[src/rtl/ita_run_sequencer.sv]
// Run controller for the expand/contract inference pipeline: issues N runs,
// captures each result vector and streams one framed packet per run to a UART.
//
// Handshakes:
//   eng_in_valid / eng_in_ready : valid is raised on ISSUE entry and held
//     until a cycle where ready is also high; that cycle is the transfer.
//   tx_valid / tx_busy : tx_valid is a one-cycle strobe, only ever raised
//     while tx_busy is low (tx_busy acts as an inverted ready).
//   abort forces both valid outputs low in the cycle it is seen.
module ita_run_sequencer #(
  parameter int OUTPUT_DIM     = 64,
  parameter int ACT_BITS       = 8,
  parameter int RUN_CNT_BITS   = 8,
  parameter int TIMEOUT_CYCLES = 1048576
) (
  input  logic                         clk,
  input  logic                         rst_n,
  input  logic                         start,
  input  logic [RUN_CNT_BITS-1:0]      num_runs,
  input  logic                         abort,
  output logic                         eng_in_valid,
  input  logic                         eng_in_ready,
  input  logic                         eng_out_valid,
  input  logic [OUTPUT_DIM*ACT_BITS-1:0] eng_out_vec,
  output logic [7:0]                   tx_data,
  output logic                         tx_valid,
  input  logic                         tx_busy,
  output logic                         busy,
  output logic                         done,
  output logic [1:0]                   err,
  output logic [RUN_CNT_BITS-1:0]      run_idx,
  output logic [2:0]                   dbg_state
);

  typedef enum logic [2:0] {
    S_IDLE     = 3'd0,
    S_ISSUE    = 3'd1,
    S_WAIT_RES = 3'd2,
    S_TX_ISSUE = 3'd3,
    S_TX_WAIT  = 3'd4,
    S_NEXT     = 3'd5
  } state_t;

  localparam int FRAME_LEN = OUTPUT_DIM + 3;
  localparam int BIW       = $clog2(FRAME_LEN);
  localparam int TCW       = $clog2(TIMEOUT_CYCLES + 1);
  localparam logic [BIW-1:0] LAST_BYTE = BIW'(FRAME_LEN - 1);
  localparam logic [TCW-1:0] TO_LAST   = TCW'(TIMEOUT_CYCLES - 1);
  localparam logic [1:0] ERR_NONE    = 2'd0;
  localparam logic [1:0] ERR_TIMEOUT = 2'd1;
  localparam logic [1:0] ERR_ABORT   = 2'd2;

  state_t                        state_q, state_d;
  logic [RUN_CNT_BITS-1:0]       runs_q;
  logic [BIW-1:0]                byte_idx_q;
  logic [TCW-1:0]                wait_cnt_q;
  logic [7:0]                    csum_q;
  logic                          guard_q;
  logic [OUTPUT_DIM*ACT_BITS-1:0] buf_q;
  logic [7:0]                    frame_byte;
  logic                          last_run;
  logic                          is_payload;
  logic                          is_data;

  assign busy       = (state_q != S_IDLE);
  assign dbg_state  = state_q;
  assign last_run   = (run_idx == runs_q - RUN_CNT_BITS'(1));
  // Payload covers run index and data bytes (checksum input); data excludes run index.
  assign is_payload = (byte_idx_q != '0) && (byte_idx_q != LAST_BYTE);
  assign is_data    = (byte_idx_q >= BIW'(2)) && (byte_idx_q != LAST_BYTE);

  // State register.
  always_ff @(posedge clk or negedge rst_n) begin
    if (!rst_n) state_q <= S_IDLE;
    else        state_q <= state_d;
  end

  // Select the frame byte at byte_idx; data bytes come from the low end of the shifting buffer.
  always_comb begin
    frame_byte = buf_q[7:0];
    if (byte_idx_q == '0)             frame_byte = 8'hA5;
    else if (byte_idx_q == BIW'(1))   frame_byte = run_idx[7:0];
    else if (byte_idx_q == LAST_BYTE) frame_byte = csum_q;
  end

  // Next-state and handshake outputs; abort overrides everything outside IDLE.
  always_comb begin
    state_d      = state_q;
    eng_in_valid = 1'b0;
    tx_valid     = 1'b0;
    case (state_q)
      S_IDLE: begin
        if (start && (num_runs != '0)) state_d = S_ISSUE;
      end
      S_ISSUE: begin
        eng_in_valid = 1'b1;
        if (eng_in_ready) state_d = S_WAIT_RES;
      end
      S_WAIT_RES: begin
        if (eng_out_valid)              state_d = S_TX_ISSUE;
        else if (wait_cnt_q == TO_LAST) state_d = S_IDLE;
      end
      S_TX_ISSUE: begin
        if (!tx_busy) begin
          tx_valid = 1'b1;
          state_d  = S_TX_WAIT;
        end
      end
      S_TX_WAIT: begin
        if (!guard_q && !tx_busy)
          state_d = (byte_idx_q == LAST_BYTE) ? S_NEXT : S_TX_ISSUE;
      end
      S_NEXT: begin
        state_d = last_run ? S_IDLE : S_ISSUE;
      end
      default: state_d = S_IDLE;
    endcase
    if (abort && (state_q != S_IDLE)) begin
      state_d      = S_IDLE;
      eng_in_valid = 1'b0;
      tx_valid     = 1'b0;
    end
  end

  assign tx_data = tx_valid ? frame_byte : 8'h00;

  // Run bookkeeping, status flags, timeout counter, byte index and running checksum.
  always_ff @(posedge clk or negedge rst_n) begin
    if (!rst_n) begin
      runs_q     <= '0;
      run_idx    <= '0;
      done       <= 1'b0;
      err        <= ERR_NONE;
      byte_idx_q <= '0;
      wait_cnt_q <= '0;
      csum_q     <= '0;
      guard_q    <= 1'b0;
    end else begin
      wait_cnt_q <= (state_q == S_WAIT_RES) ? wait_cnt_q + TCW'(1) : '0;
      guard_q    <= tx_valid;
      case (state_q)
        S_IDLE: begin
          if (start) begin
            runs_q  <= num_runs;
            run_idx <= '0;
            err     <= ERR_NONE;
            done    <= (num_runs == '0);
          end
        end
        S_WAIT_RES: begin
          if (!abort) begin
            if (eng_out_valid) begin
              byte_idx_q <= '0;
              csum_q     <= '0;
            end else if (wait_cnt_q == TO_LAST) begin
              err <= ERR_TIMEOUT;
            end
          end
        end
        S_TX_ISSUE: begin
          if (tx_valid && is_payload) csum_q <= csum_q ^ frame_byte;
        end
        S_TX_WAIT: begin
          if (!abort && !guard_q && !tx_busy) byte_idx_q <= byte_idx_q + BIW'(1);
        end
        S_NEXT: begin
          if (!abort) begin
            if (last_run) done <= 1'b1;
            else          run_idx <= run_idx + RUN_CNT_BITS'(1);
          end
        end
        default: ;
      endcase
      if (abort && (state_q != S_IDLE)) err <= ERR_ABORT;
    end
  end

  // Result buffer: loaded on a valid result in WAIT_RES, shifted one byte per data byte sent.
  always_ff @(posedge clk) begin
    if ((state_q == S_WAIT_RES) && eng_out_valid && !abort) buf_q <= eng_out_vec;
    else if (tx_valid && is_data)                           buf_q <= buf_q >> ACT_BITS;
  end

endmodule
[config.mk]
export PLATFORM = asap7
export DESIGN_NAME = ita_run_sequencer
export DESIGN_NICKNAME = d
export VERILOG_FILES = /design/src/rtl/ita_run_sequencer.sv
export SDC_FILE = /design/constraint.sdc
export NUM_CORES = 1
export LEC_CHECK = 0
export BUFFER_PORTS_ARGS = -buffer_cell BUFx2_ASAP7_75t_R
export CAP_MARGIN = 20
export CORE_MARGIN = 1
export CORE_UTILIZATION = 40
export CORNER = WC
export CTS_BUF_LIST = BUFx2_ASAP7_75t_R
export DETAILED_ROUTE_END_ITERATION = 6
export PLACE_DENSITY = 0.64
export SETUP_SLACK_MARGIN = 2.0
export SKIP_CTS_REPAIR_TIMING = 1
export SKIP_LAST_GASP = 1
export SLEW_MARGIN = 0
export SYNTH_ARGS = -nofsm -noshare
export SYNTH_HDL_FRONTEND = slang
export SYNTH_SLANG_ARGS = --single-unit
[constraint.sdc]
# times in ps, capacitances in fF
create_clock -name clk -period 500 [get_ports clk]
set_input_delay 100 -clock clk [delete_from_list [all_inputs] [get_ports clk]]
set_output_delay 100 -clock clk [all_outputs]
set_load 1 [all_outputs]
==> impl_metrics.py, run 1 <==
metrics = {
    "sta": {
        "hold_violations": 162,
        "final-setup-viol-count": 527,
        "drv_slew": 0,
        "whs_ps": -30.0,
        "final.period_utilization_pct": 137,
        "clock_skew_ps": 23.3,
        "setup_repair_after_global_routing_missed_its_margin": "true",
        "min_clock_period_post_route_ps": 683,
        "post-route-worst-setup-slack_ps": -183,
        "timing.slew.headroom_pct": 47.1,
        "max_freq_ghz": 1.46,
        "timing_worst_slew_pin_value_ps": 169,
    },
    "cts": {
        "clockBufferDepth": 3,
        "clock_tree.htree_level_count": 3,
        "cts-root-buf": "BUFx2_ASAP7_75t_R",
        "clock_sink_count": 571,
        "clock_insertion_delay_at_the_later_pin_of_the_skew_report_ps": 190,
        "number_of_buffers_created_by_cts": 102,
        "clk_transition_reported_paths_ps": 40,
        "tritoncts": "done",
    },
    "layout": {
        "fill_cells": 4446,
        "finish.net_count": 4691,
        "postLayoutCoreUtil_pct": 54.2,
        "commonest_non_fill_non_tap_cell_in_the_layout": "BUFx2_ASAP7_75t_R",
        "finish.cell_count_without_fillers": 4520,
        "inserted_diodes": 0,
        "layout_common_cells": "1,566 x BUFx2_ASAP7_75t_R, 527 x NAND2x1_ASAP7_75t_R, 513 x OA211x2_ASAP7_75t_R, 512 x DFFHQNx1_ASAP7_75t_R, 508 x AOI21x1_ASAP7_75t_R",
        "register_area_sq_um": 172,
        "drive_gt1_share_pct": 55.0,
        "area.growth.synth_to_final_pct": 34.3,
        "area_taken_by_multi_input_logic_gates_sq_um": 194,
    },
    "yosys": {
        "synth_sequential_area_ratio_pct": 44.6,
        "post_synth_xor_area_fraction_pct": 0.666,
        "synth_compound_gate_area_share_pct": 33.4,
        "main_combinational_cell_family_by_area_after_synthesis": "compound AO/OA/AOI/OAI gates",
        "async_flop_share_pct": 10.3,
        "ys_ff_latch": 571,
        "synth_area_per_cell_sq_um": 0.144,
        "synth_ff_type": "DFFHQNx1_ASAP7_75t_R",
        "synth.lib_cells_used.distinct": 33,
        "yosys.area_share.simple_pct": 16.2,
        "synth_warnings": 1,
        "gate_count_post_synth": 2680,
        "summed_instance_area_of_the_synthesized_netlist_sq_um": 385,
        "adder_cell_area_share_of_the_yosys_netlist_pct": 0,
    },
    "route": {
        "final_antenna_net_count": 0,
        "routed_via_density": 7.19,
        "route.layer.m2.wl_mm": 3.79,
        "route.vias.total": 32500,
        "maxUsedRoutingLayer": "M7",
        "m4_length_mm": 1.03,
        "drcViolationCount": 0,
        "post_drt_wl_per_cell_microns": 2.28,
        "wl_m3_mm": 4.99,
        "initialDrtViolationCount": 660,
        "detail_route.first_pass.iterations": 4,
        "route.final.wire_length_mm": 10.3,
    },
    "floorplanning": {
        "die_span_y_microns": 33.0,
        "core_area_sq_um": 954,
        "die_width_microns": 33.0,
        "initial_utilization_pct": 40.4,
        "boundaryPins": 552,
        "row_count": 114,
        "die_area_sq_um": 1090,
    },
    "setup_path": {
        "nature_of_the_critical_path_endpoint": "output pin",
        "timing.critical_path.mode_cell": "AO21x1_ASAP7_75t_R",
        "worst-endpoint-arrival_ps": 583,
        "crit_path_top_delay_cell": "DFFASRHQNx1_ASAP7_75t_R",
        "worst-endpoint-required_ps": 400,
        "critical_path.cell_chain": "AND4x2, BUFx6f, AND5x1, AO21x1, AO21x1, NOR2x1, BUFx3",
        "reg2regPathDepth": 7,
        "critical_path_peak_fanout": 8,
        "crit_path_max_incr_delay_ps": 105,
        "criticalPathCategory": "reg -> out",
        "crit-reg2reg-capture": "buf_q[74]",
        "critical_path.startpoint": "byte_idx_q[5]",
        "r2r_setup_slack_ps": -55,
        "timing.critical_path.from_type": "flip-flop",
        "endpoint": "tx_data[2]",
        "regToRegStartpoint": "dbg_state[2]",
    },
    "run_status": {
        "status": "finished with violations",
        "failed_checks": "negative hold slack, negative setup slack",
    },
    "place": {
        "dp_hpwl_mm": 7.24,
        "pre_cts_slack_ps": -8.49,
        "place.port_buffers": 551,
        "place_congestion": 0.592,
        "dpl.cell_count": 3525,
    },
    "grt": {
        "grt_start_max_net_pins": 62,
        "first_pass_grt_wire_length_mm": 14.2,
        "gr-total-overflow": 0,
        "first_global_vias": 27100,
        "groute.usage.overall_pct": 10.1,
    },
    "power": {
        "power.static_leakage_nw": 6730,
        "power_density_nw_per_um2": 7080,
        "ir_drop_mv": 2.24,
        "fin_total_pwr_w": 0.00366,
    },
    "min_path": {
        "min_delay_path_depth": 4,
        "min_path_type": "in -> reg",
    },
    "run": {
        "total_of_max_cap_violations": 0,
    },
}
[cell type report]
| class | instances | share of cell area, % |
|---|---|---|
| clock buffer | 158 | 2.23 |
| clock inverter | 16 | 0.217 |
| inverter | 41 | 0.395 |
| multi-input combinational | 1820 | 37.5 |
| sequential | 571 | 33.2 |
| tap | 286 | 1.61 |
| tie | 59 | 0.499 |
| timing repair buffer | 1569 | 24.3 |
[logic make-up (layout without fill, tap and decap cells)]
| group | Yosys count | in the layout |
|---|---|---|
| flip-flops | 571 | 571 |
| AND/OR/NAND/NOR | 699 | 699 |
| XOR/XNOR | 16 | 16 |
| AO/OA/AOI/OAI | 1105 | 1105 |
| other | 1 | 59 |
| buffers and inverters | 288 | 1784 |
[power by group]
group | total [W] | switching [W] | internal (W)
Combinational | 0.00119 | 0.000590 | 0.000597
Sequential | 0.00183 | 0.000226 | 0.00160
Clock | 0.000641 | 0.000389 | 0.000252
Total | 0.00366 | 0.00120 | 0.00245
[per-layer routing]
layer | GRT usage (%) | up-vias
M4 | 3.43 | 487
M1 | - | 12600
M6 | 0 | 4
M5 | 3.30 | 6
M3 | 19.6 | 1915
M2 | 23.3 | 17500
M7 | 0 | -
[Yosys cell counts (6+ instances only)]
cell type                count  area, sq um
AO221x1_ASAP7_75t_R          6        0.875
AND2x2_ASAP7_75t_R          20         1.75
BUFx2_ASAP7_75t_R          244         17.8
OA211x2_ASAP7_75t_R        513         59.8
XNOR2x2_ASAP7_75t_R          6        0.962
OR5x1_ASAP7_75t_R            8        0.933
XOR2x2_ASAP7_75t_R          10         1.60
AND3x1_ASAP7_75t_R          43         3.76
AOI21x1_ASAP7_75t_R        508         59.3
NOR2x1_ASAP7_75t_R          20         1.75
OAI21x1_ASAP7_75t_R         20         2.33
DFFHQNx1_ASAP7_75t_R       512          149
AND5x1_ASAP7_75t_R          14         1.63
INVx1_ASAP7_75t_R           41         1.79
DFFASRHQNx1_ASAP7_75t_R     59         22.4
OR2x2_ASAP7_75t_R            9        0.787
AND4x1_ASAP7_75t_R           7        0.714
NAND2x1_ASAP7_75t_R        527         46.1
AO22x1_ASAP7_75t_R           8         1.05
AO21x1_ASAP7_75t_R          30         2.62
OA21x2_ASAP7_75t_R           9        0.919
OR3x1_ASAP7_75t_R           35         3.06
OR4x1_ASAP7_75t_R           13         1.33
[worst min-delay path by stage]
| stage | startpoint | to | slack [ps] |
|---|---|---|---|
| finish | eng_out_vec[347] | buf_q[347] | -30 |
| global route | eng_out_vec[444] | buf_q[444] | -61 |
| CTS | rst_n | csum_q[0] | -109 |
| detailed placement | buf_q[158] | buf_q[158] | 77 |
| global placement | buf_q[120] | buf_q[120] | 76 |
| floorplan | rst_n | byte_idx_q[0] | 72 |
[registers in the layout, summed over array words and instances (netlist names)]
register / cells
csum_q: 8
err: 2
dbg_state: 3
done: 1
wait_cnt_q: 21
byte_idx_q: 7
guard_q: 1
buf_q: 512
runs_q: 8
run_idx: 8
[worst max-delay path, delay by kind of cell (launching register included)]
family | cells | cell delay, ps
DFF | 1 | 105
and+or+nand+nor | 3 | 155
AOI/OAI and AO/OA | 2 | 64
buffers and inverters | 2 | 66
[through the flow]
step | cell area, sq um | setup TNS, ps | hold WS (ps)
2_1_floorplan | 388 | -122 | 71.8
3_3_place_gp | 439 | -24.5 | 75.7
3_5_place_dp | 439 | -168 | 76.6
4_1_cts | 451 | -4322 | -109
5_1_grt | 517 | -23102 | -61.3
6_report | 517 | -16191 | -30.0
No activity file was read; power rests on OpenSTA's default activity.
==> run 2: changes to the inputs <==
RECOVER_POWER = 100   (was unset)
==> run 2 against run 1 <==
Compared with the run above:
- the flow finishes with violations (negative hold slack, max-slew violations, negative setup slack)
- sequential power about the same
- global-route usage unchanged
- setup slack improved by 0.55 ps
- register-to-register slack got worse by 21 ps
- wire length about the same
- first-iteration DRC count increased by 4.7%
- clock power about the same
- design area decreased by 0.11%
- maximum frequency about the same
- flip-flop and latch count unchanged
- clock skew decreased by 0.88 ps
==> impl_metrics.py, run 2 (synthesized netlist as in run 1, its figures left out) <==
metrics = {
    "layout": {
        "layout_common_cells": "1,572 x BUFx2_ASAP7_75t_R, 527 x NAND2x1_ASAP7_75t_R, 513 x OA211x2_ASAP7_75t_R, 512 x DFFHQNx1_ASAP7_75t_R, 508 x AOI21x1_ASAP7_75t_R",
        "stdcell_area_sq_um": 517,
        "fill_cells": 4453,
        "finish.net_count": 4691,
        "largest-register": "buf_q",
        "area.growth.synth_to_final_pct": 34.1,
        "inserted_diodes": 0,
        "postLayoutCoreUtil_pct": 54.1,
        "drive_gt1_share_pct": 55.0,
        "largest_reg_flops": 512,
        "reg.largest.list": "buf_q: 512 flops, wait_cnt_q: 21 flops",
        "commonest_non_fill_non_tap_cell_in_the_layout": "BUFx2_ASAP7_75t_R",
    },
    "sta": {
        "max_freq_ghz": 1.47,
        "whs_ps": -31.4,
        "hold_violations": 162,
        "final-setup-viol-count": 540,
        "drv_slew": 39,
        "post-route-worst-setup-slack_ps": -182,
        "min_clock_period_post_route_ps": 682,
        "timing.slew.headroom_pct": -2.54,
        "final.period_utilization_pct": 136,
        "timing_worst_slew_pin_value_ps": 328,
        "clock_skew_ps": 22.4,
        "setup_repair_after_global_routing_missed_its_margin": "true",
    },
    "floorplanning": {
        "initial_utilization_pct": 40.4,
        "row_count": 114,
        "die_area_sq_um": 1090,
        "die_width_microns": 33.0,
        "die_span_y_microns": 33.0,
        "core_area_sq_um": 954,
        "boundaryPins": 552,
    },
    "cts": {
        "clock_tree.htree_level_count": 3,
        "clock_sink_count": 571,
        "cts-root-buf": "BUFx2_ASAP7_75t_R",
        "tritoncts": "done",
        "number_of_buffers_created_by_cts": 102,
        "clockBufferDepth": 3,
        "clock_insertion_delay_at_the_later_pin_of_the_skew_report_ps": 189,
        "clk_transition_reported_paths_ps": 41,
    },
    "setup_path": {
        "timing.critical_path.mode_cell": "AO21x1_ASAP7_75t_R",
        "nature_of_the_critical_path_endpoint": "output pin",
        "critical_path_peak_fanout": 8,
        "timing.critical_path.from_type": "flip-flop",
        "worst-endpoint-required_ps": 400,
        "critical_path.cell_chain": "AND4x2, BUFx6f, AND5x1, AO21x1, AO21x1, NOR2x1, BUFx3",
        "crit_path_max_incr_delay_ps": 105,
        "worst-endpoint-arrival_ps": 582,
        "criticalPathCategory": "reg -> out",
        "crit_path_top_delay_cell": "DFFASRHQNx1_ASAP7_75t_R",
    },
    "route": {
        "post_drt_wl_per_cell_microns": 2.28,
        "routed_via_density": 7.18,
        "final_antenna_net_count": 0,
        "initialDrtViolationCount": 691,
        "drcViolationCount": 0,
        "detail_route.first_pass.iterations": 4,
        "route.vias.total": 32500,
        "route.final.wire_length_mm": 10.3,
    },
    "power": {
        "ir_drop_mv": 2.22,
        "power_density_nw_per_um2": 7080,
        "reported_net_switching_power_w": 0.00120,
        "pwr-share-seq_pct": 50.1,
        "netSwitchingFraction_pct": 32.9,
        "power.share.clock_pct": 17.5,
        "p_int_w": 0.00245,
        "pwr-share-comb_pct": 32.4,
        "power.static_leakage_nw": 6710,
    },
    "grt": {
        "groute.usage.overall_pct": 10.1,
        "grt_start_max_net_pins": 62,
        "first_global_vias": 27100,
        "first_pass_grt_wire_length_mm": 14.2,
        "gr-total-overflow": 0,
    },
    "place": {
        "detailed_place.area_sq_um": 439,
        "dp_hpwl_mm": 7.24,
        "place.port_buffers": 551,
        "place_congestion": 0.592,
    },
    "run_status": {
        "failed_checks": "negative hold slack, max-slew violations, negative setup slack",
        "status": "finished with violations",
    },
    "min_path": {
        "min_path_type": "in -> reg",
    },
    "run": {
        "total_of_max_cap_violations": 0,
    },
}
run 2: cell types whose count changed in the layout (fill, tap and decap cells not counted):
cell,change
AND3x1_ASAP7_75t_R,+1
INVx1_ASAP7_75t_R,+1
BUFx3_ASAP7_75t_R,-2
BUFx2_ASAP7_75t_R,+6
BUFx5_ASAP7_75t_R,-1
INVx3_ASAP7_75t_R,-1
BUFx6f_ASAP7_75t_R,-2
AND3x4_ASAP7_75t_R,-1
BUFx12f_ASAP7_75t_R,-1
run 2: metrics by stage:
step           setup WS, ps  total power (W)  setup TNS (ps)  std cells  hold slack [ps]
6_report               -182          0.00366          -25735       4520            -31.4
5_1_grt                -234          0.00379          -33063       4520            -61.3
4_1_cts                -209          0.00349           -4322       3699             -109
3_5_place_dp          -8.49          0.00289            -168       3525             76.6
3_3_place_gp          -4.67          0.00287           -24.5       3525             75.7
2_1_floorplan         -63.9          0.00262            -122       2738             71.8
run 2: metal layers:
metal | GRT usage, % | wire, microns | vias up
M6 | 0 | 0 | 4
M1 | - | - | 12600
M2 | 23.3 | 3780 | 17500
M7 | 0 | 6 | -
M4 | 3.43 | 1040 | 478
M5 | 3.30 | 496 | 6
M3 | 19.6 | 4990 | 1944
run 2: worst paths after layout:
| check | startpoint | endpoint | slack [ps] | depth (start not counted) |
|---|---|---|---|---|
| min reg2reg | buf_q[455] | buf_q[455] | 75 | 1 |
| min in group asynchronous | rst_n | csum_q[0] | 41 | 6 |
| max | byte_idx_q[5] | tx_data[2] | -182 | 7 |
| max in group asynchronous | rst_n | run_idx[7] | 303 | 6 |
| min | eng_out_vec[344] | buf_q[344] | -31 | 4 |
| max reg2reg | dbg_state[0] | buf_q[38] | -76 | 10 |
run 2: final cells by class:
cell class	instances	area [sq um]	share of cell area (%)
clock buffer	158	11.5	2.23
clock inverter	16	1.12	0.217
inverter	41	2.01	0.389
multi-input combinational	1820	194	37.5
sequential	571	172	33.2
tap	286	8.34	1.61
tie	59	2.58	0.500
timing repair buffer	1569	125	24.3
run 2: critical path, delay by kind of cell (launching register included):
family / cells / cell delay, ps
AOI/OAI and AO/OA: 2 / 64
buffers and inverters: 2 / 66
DFF: 1 / 105
and+or+nand+nor: 3 / 156
run 2: power groups by stage:
stage | clock network, W | registers [W] | logic [W]
6_report | 0.000641 | 0.00183 | 0.00118
5_1_grt | 0.000693 | 0.00185 | 0.00124
4_1_cts | 0.000649 | 0.00183 | 0.00101
3_5_place_dp | 0 | 0.00188 | 0.00101
3_3_place_gp | 0 | 0.00187 | 0.000994
2_1_floorplan | 0 | 0.00184 | 0.000782
==> run 3: changes to the inputs <==
CORE_MARGIN = 3   (was 1)
RECOVER_POWER = unset   (was 100)
==> run 3 against run 2 <==
Compared with the run above:
- the flow finishes with violations (negative hold slack, negative setup slack)
- setup slack worse by 2.0 ps
- flip-flop and latch count unchanged
- critical path type unchanged
- final cell count up 0.97%
- utilization up 0.72 points
- non-clock buffer count up 32
- count of clock-buffer cells in the layout up 5
- sequential share of layout area down 0.44 points
- largest cell class unchanged
- critical path depth unchanged
- register-to-register slack worse by 6 ps
==> impl_metrics.py, run 3 (synthesized netlist as in run 1, its figures left out) <==
metrics = {
    "sta": {
        "drv_slew": 0,
        "setup_repair_after_global_routing_missed_its_margin": "true",
        "post-route-worst-setup-slack_ps": -184,
        "clock_skew_ps": 21.7,
        "timing_worst_slew_pin_value_ps": 170,
        "final-setup-viol-count": 551,
        "hold_violations": 158,
        "max_freq_ghz": 1.46,
        "final.period_utilization_pct": 137,
        "whs_ps": -36.5,
        "timing.slew.headroom_pct": 46.9,
        "min_clock_period_post_route_ps": 684,
        "tns_ps": -23863,
    },
    "floorplanning": {
        "die_span_y_microns": 37.0,
        "die_area_sq_um": 1370,
        "initial_utilization_pct": 40.4,
        "die_width_microns": 37.0,
        "boundaryPins": 552,
        "row_count": 114,
        "core_area_sq_um": 954,
    },
    "cts": {
        "clock_tree.htree_level_count": 3,
        "cts-root-buf": "BUFx2_ASAP7_75t_R",
        "clk_transition_reported_paths_ps": 42,
        "clock_insertion_delay_at_the_later_pin_of_the_skew_report_ps": 199,
        "number_of_buffers_created_by_cts": 104,
        "tritoncts": "done",
        "clockBufferDepth": 3,
        "clock_sink_count": 571,
    },
    "place": {
        "pre_cts_slack_ps": -7.79,
        "place_congestion": 0.586,
        "place.port_buffers": 551,
        "dpl.cell_count": 3523,
        "dp_hpwl_mm": 8.30,
    },
    "layout": {
        "layout_common_cells": "1,588 x BUFx2_ASAP7_75t_R, 527 x NAND2x1_ASAP7_75t_R, 513 x OA211x2_ASAP7_75t_R, 512 x DFFHQNx1_ASAP7_75t_R, 508 x AOI21x1_ASAP7_75t_R",
        "finish.cell_count_without_fillers": 4564,
        "area.growth.synth_to_final_pct": 35.9,
        "inserted_diodes": 0,
        "largest_reg_flops": 512,
        "drive_gt1_share_pct": 55.7,
        "commonest_non_fill_non_tap_cell_in_the_layout": "BUFx2_ASAP7_75t_R",
        "largest-register": "buf_q",
        "reg.largest.list": "buf_q: 512 flops, wait_cnt_q: 21 flops",
        "finish.net_count": 4726,
    },
    "route": {
        "drcViolationCount": 0,
        "routed_via_density": 7.25,
        "initialDrtViolationCount": 921,
        "final_antenna_net_count": 0,
        "route.vias.total": 33100,
        "route.final.wire_length_mm": 11.8,
        "post_drt_wl_per_cell_microns": 2.57,
        "detail_route.first_pass.iterations": 4,
    },
    "setup_path": {
        "cp_num_buf_inv": 2,
        "critical_path.cell_chain": "AND4x2, BUFx6f, AND5x2, AO221x1, AND2x2, NOR2x1, BUFx3",
        "worst-endpoint-required_ps": 400,
        "critical_path_peak_fanout": 8,
        "r2r_setup_slack_ps": -82,
        "nature_of_the_critical_path_endpoint": "output pin",
        "timing.critical_path.from_type": "flip-flop",
        "crit_path_max_incr_delay_ps": 103,
        "worst-endpoint-arrival_ps": 584,
        "crit_path_top_delay_cell": "DFFASRHQNx1_ASAP7_75t_R",
        "criticalPathCategory": "reg -> out",
        "timing.critical_path.max_delay_family": "simple AND/OR/NAND/NOR gates",
    },
    "run_status": {
        "status": "finished with violations",
        "failed_checks": "negative hold slack, negative setup slack",
    },
    "grt": {
        "use_m3_pct": 14.5,
        "first_global_vias": 26900,
        "first_pass_grt_wire_length_mm": 15.4,
        "grt_util_m2_pct": 18.3,
        "grt_start_max_net_pins": 51,
        "gr-total-overflow": 0,
        "grt_util_m4_pct": 5.20,
        "groute.usage.overall_pct": 8.92,
        "top_usage_layer": "M2",
    },
    "min_path": {
        "min_path_type": "in -> reg",
    },
    "run": {
        "total_of_max_cap_violations": 0,
    },
    "power": {
        "power.static_leakage_nw": 6820,
        "power_density_nw_per_um2": 7160,
        "ir_drop_mv": 2.57,
    },
}
==> run 3: cell count changes in the layout (fill, tap and decap cells not counted), sizes merged <==
cell  before   now
BUF     1727  1764
OR5        8     9
INV       57    63
==> run 3: final cells by class <==
cell class	instances	area (sq um)
well taps	286	8.34
multi-input cells	1821	195
clock inverters	22	1.39
inverters	41	2.04
flip-flops and latches	571	172
fillers	4444	431
repair buffers	1601	130
tie cells	59	2.58
clock buffers	163	11.9
==> run 3: routing by layer <==
metal | wire [microns] | vias to the layer above
M7 | 9 | -
M6 | 0 | 10
M5 | 1180 | 12
M4 | 1580 | 578
M3 | 5060 | 2065
M2 | 3920 | 17800
M1 | - | 12700
==> run 3: worst paths after layout <==
kind                             startpoint       endpoint  cells after the start
min                        eng_out_vec[473]     buf_q[473]                      4
max                           byte_idx_q[3]     tx_data[3]                      7
max in group asynchronous             rst_n  wait_cnt_q[8]                      6
min in group asynchronous             rst_n      csum_q[2]                      6
min reg2reg                      buf_q[209]     buf_q[209]                      1
max reg2reg                    dbg_state[0]     buf_q[415]                      7
==> run 3: tightest hold or removal path: stages <==
cell	delay [ps]
BUFx2_ASAP7_75t_R	24
NAND2x1_ASAP7_75t_R	15
OA211x2_ASAP7_75t_R	33
AOI21x1_ASAP7_75t_R	13
==> run 3: stage by stage <==
stage	power, W	util [%]	area [sq um]
floorplan	0.00262	-	388
global placement	0.00287	46.0	439
detailed placement	0.00289	46.0	439
CTS	0.00352	47.4	452
global route	0.00388	54.9	523
finish	0.00375	54.9	523
==> run 3: power by group <==
group	switching, W	total (W)	internal [W]
sequential	0.000229	0.00183	0.00160
combinational	0.000616	0.00126	0.000635
clock	0.000401	0.000662	0.000261
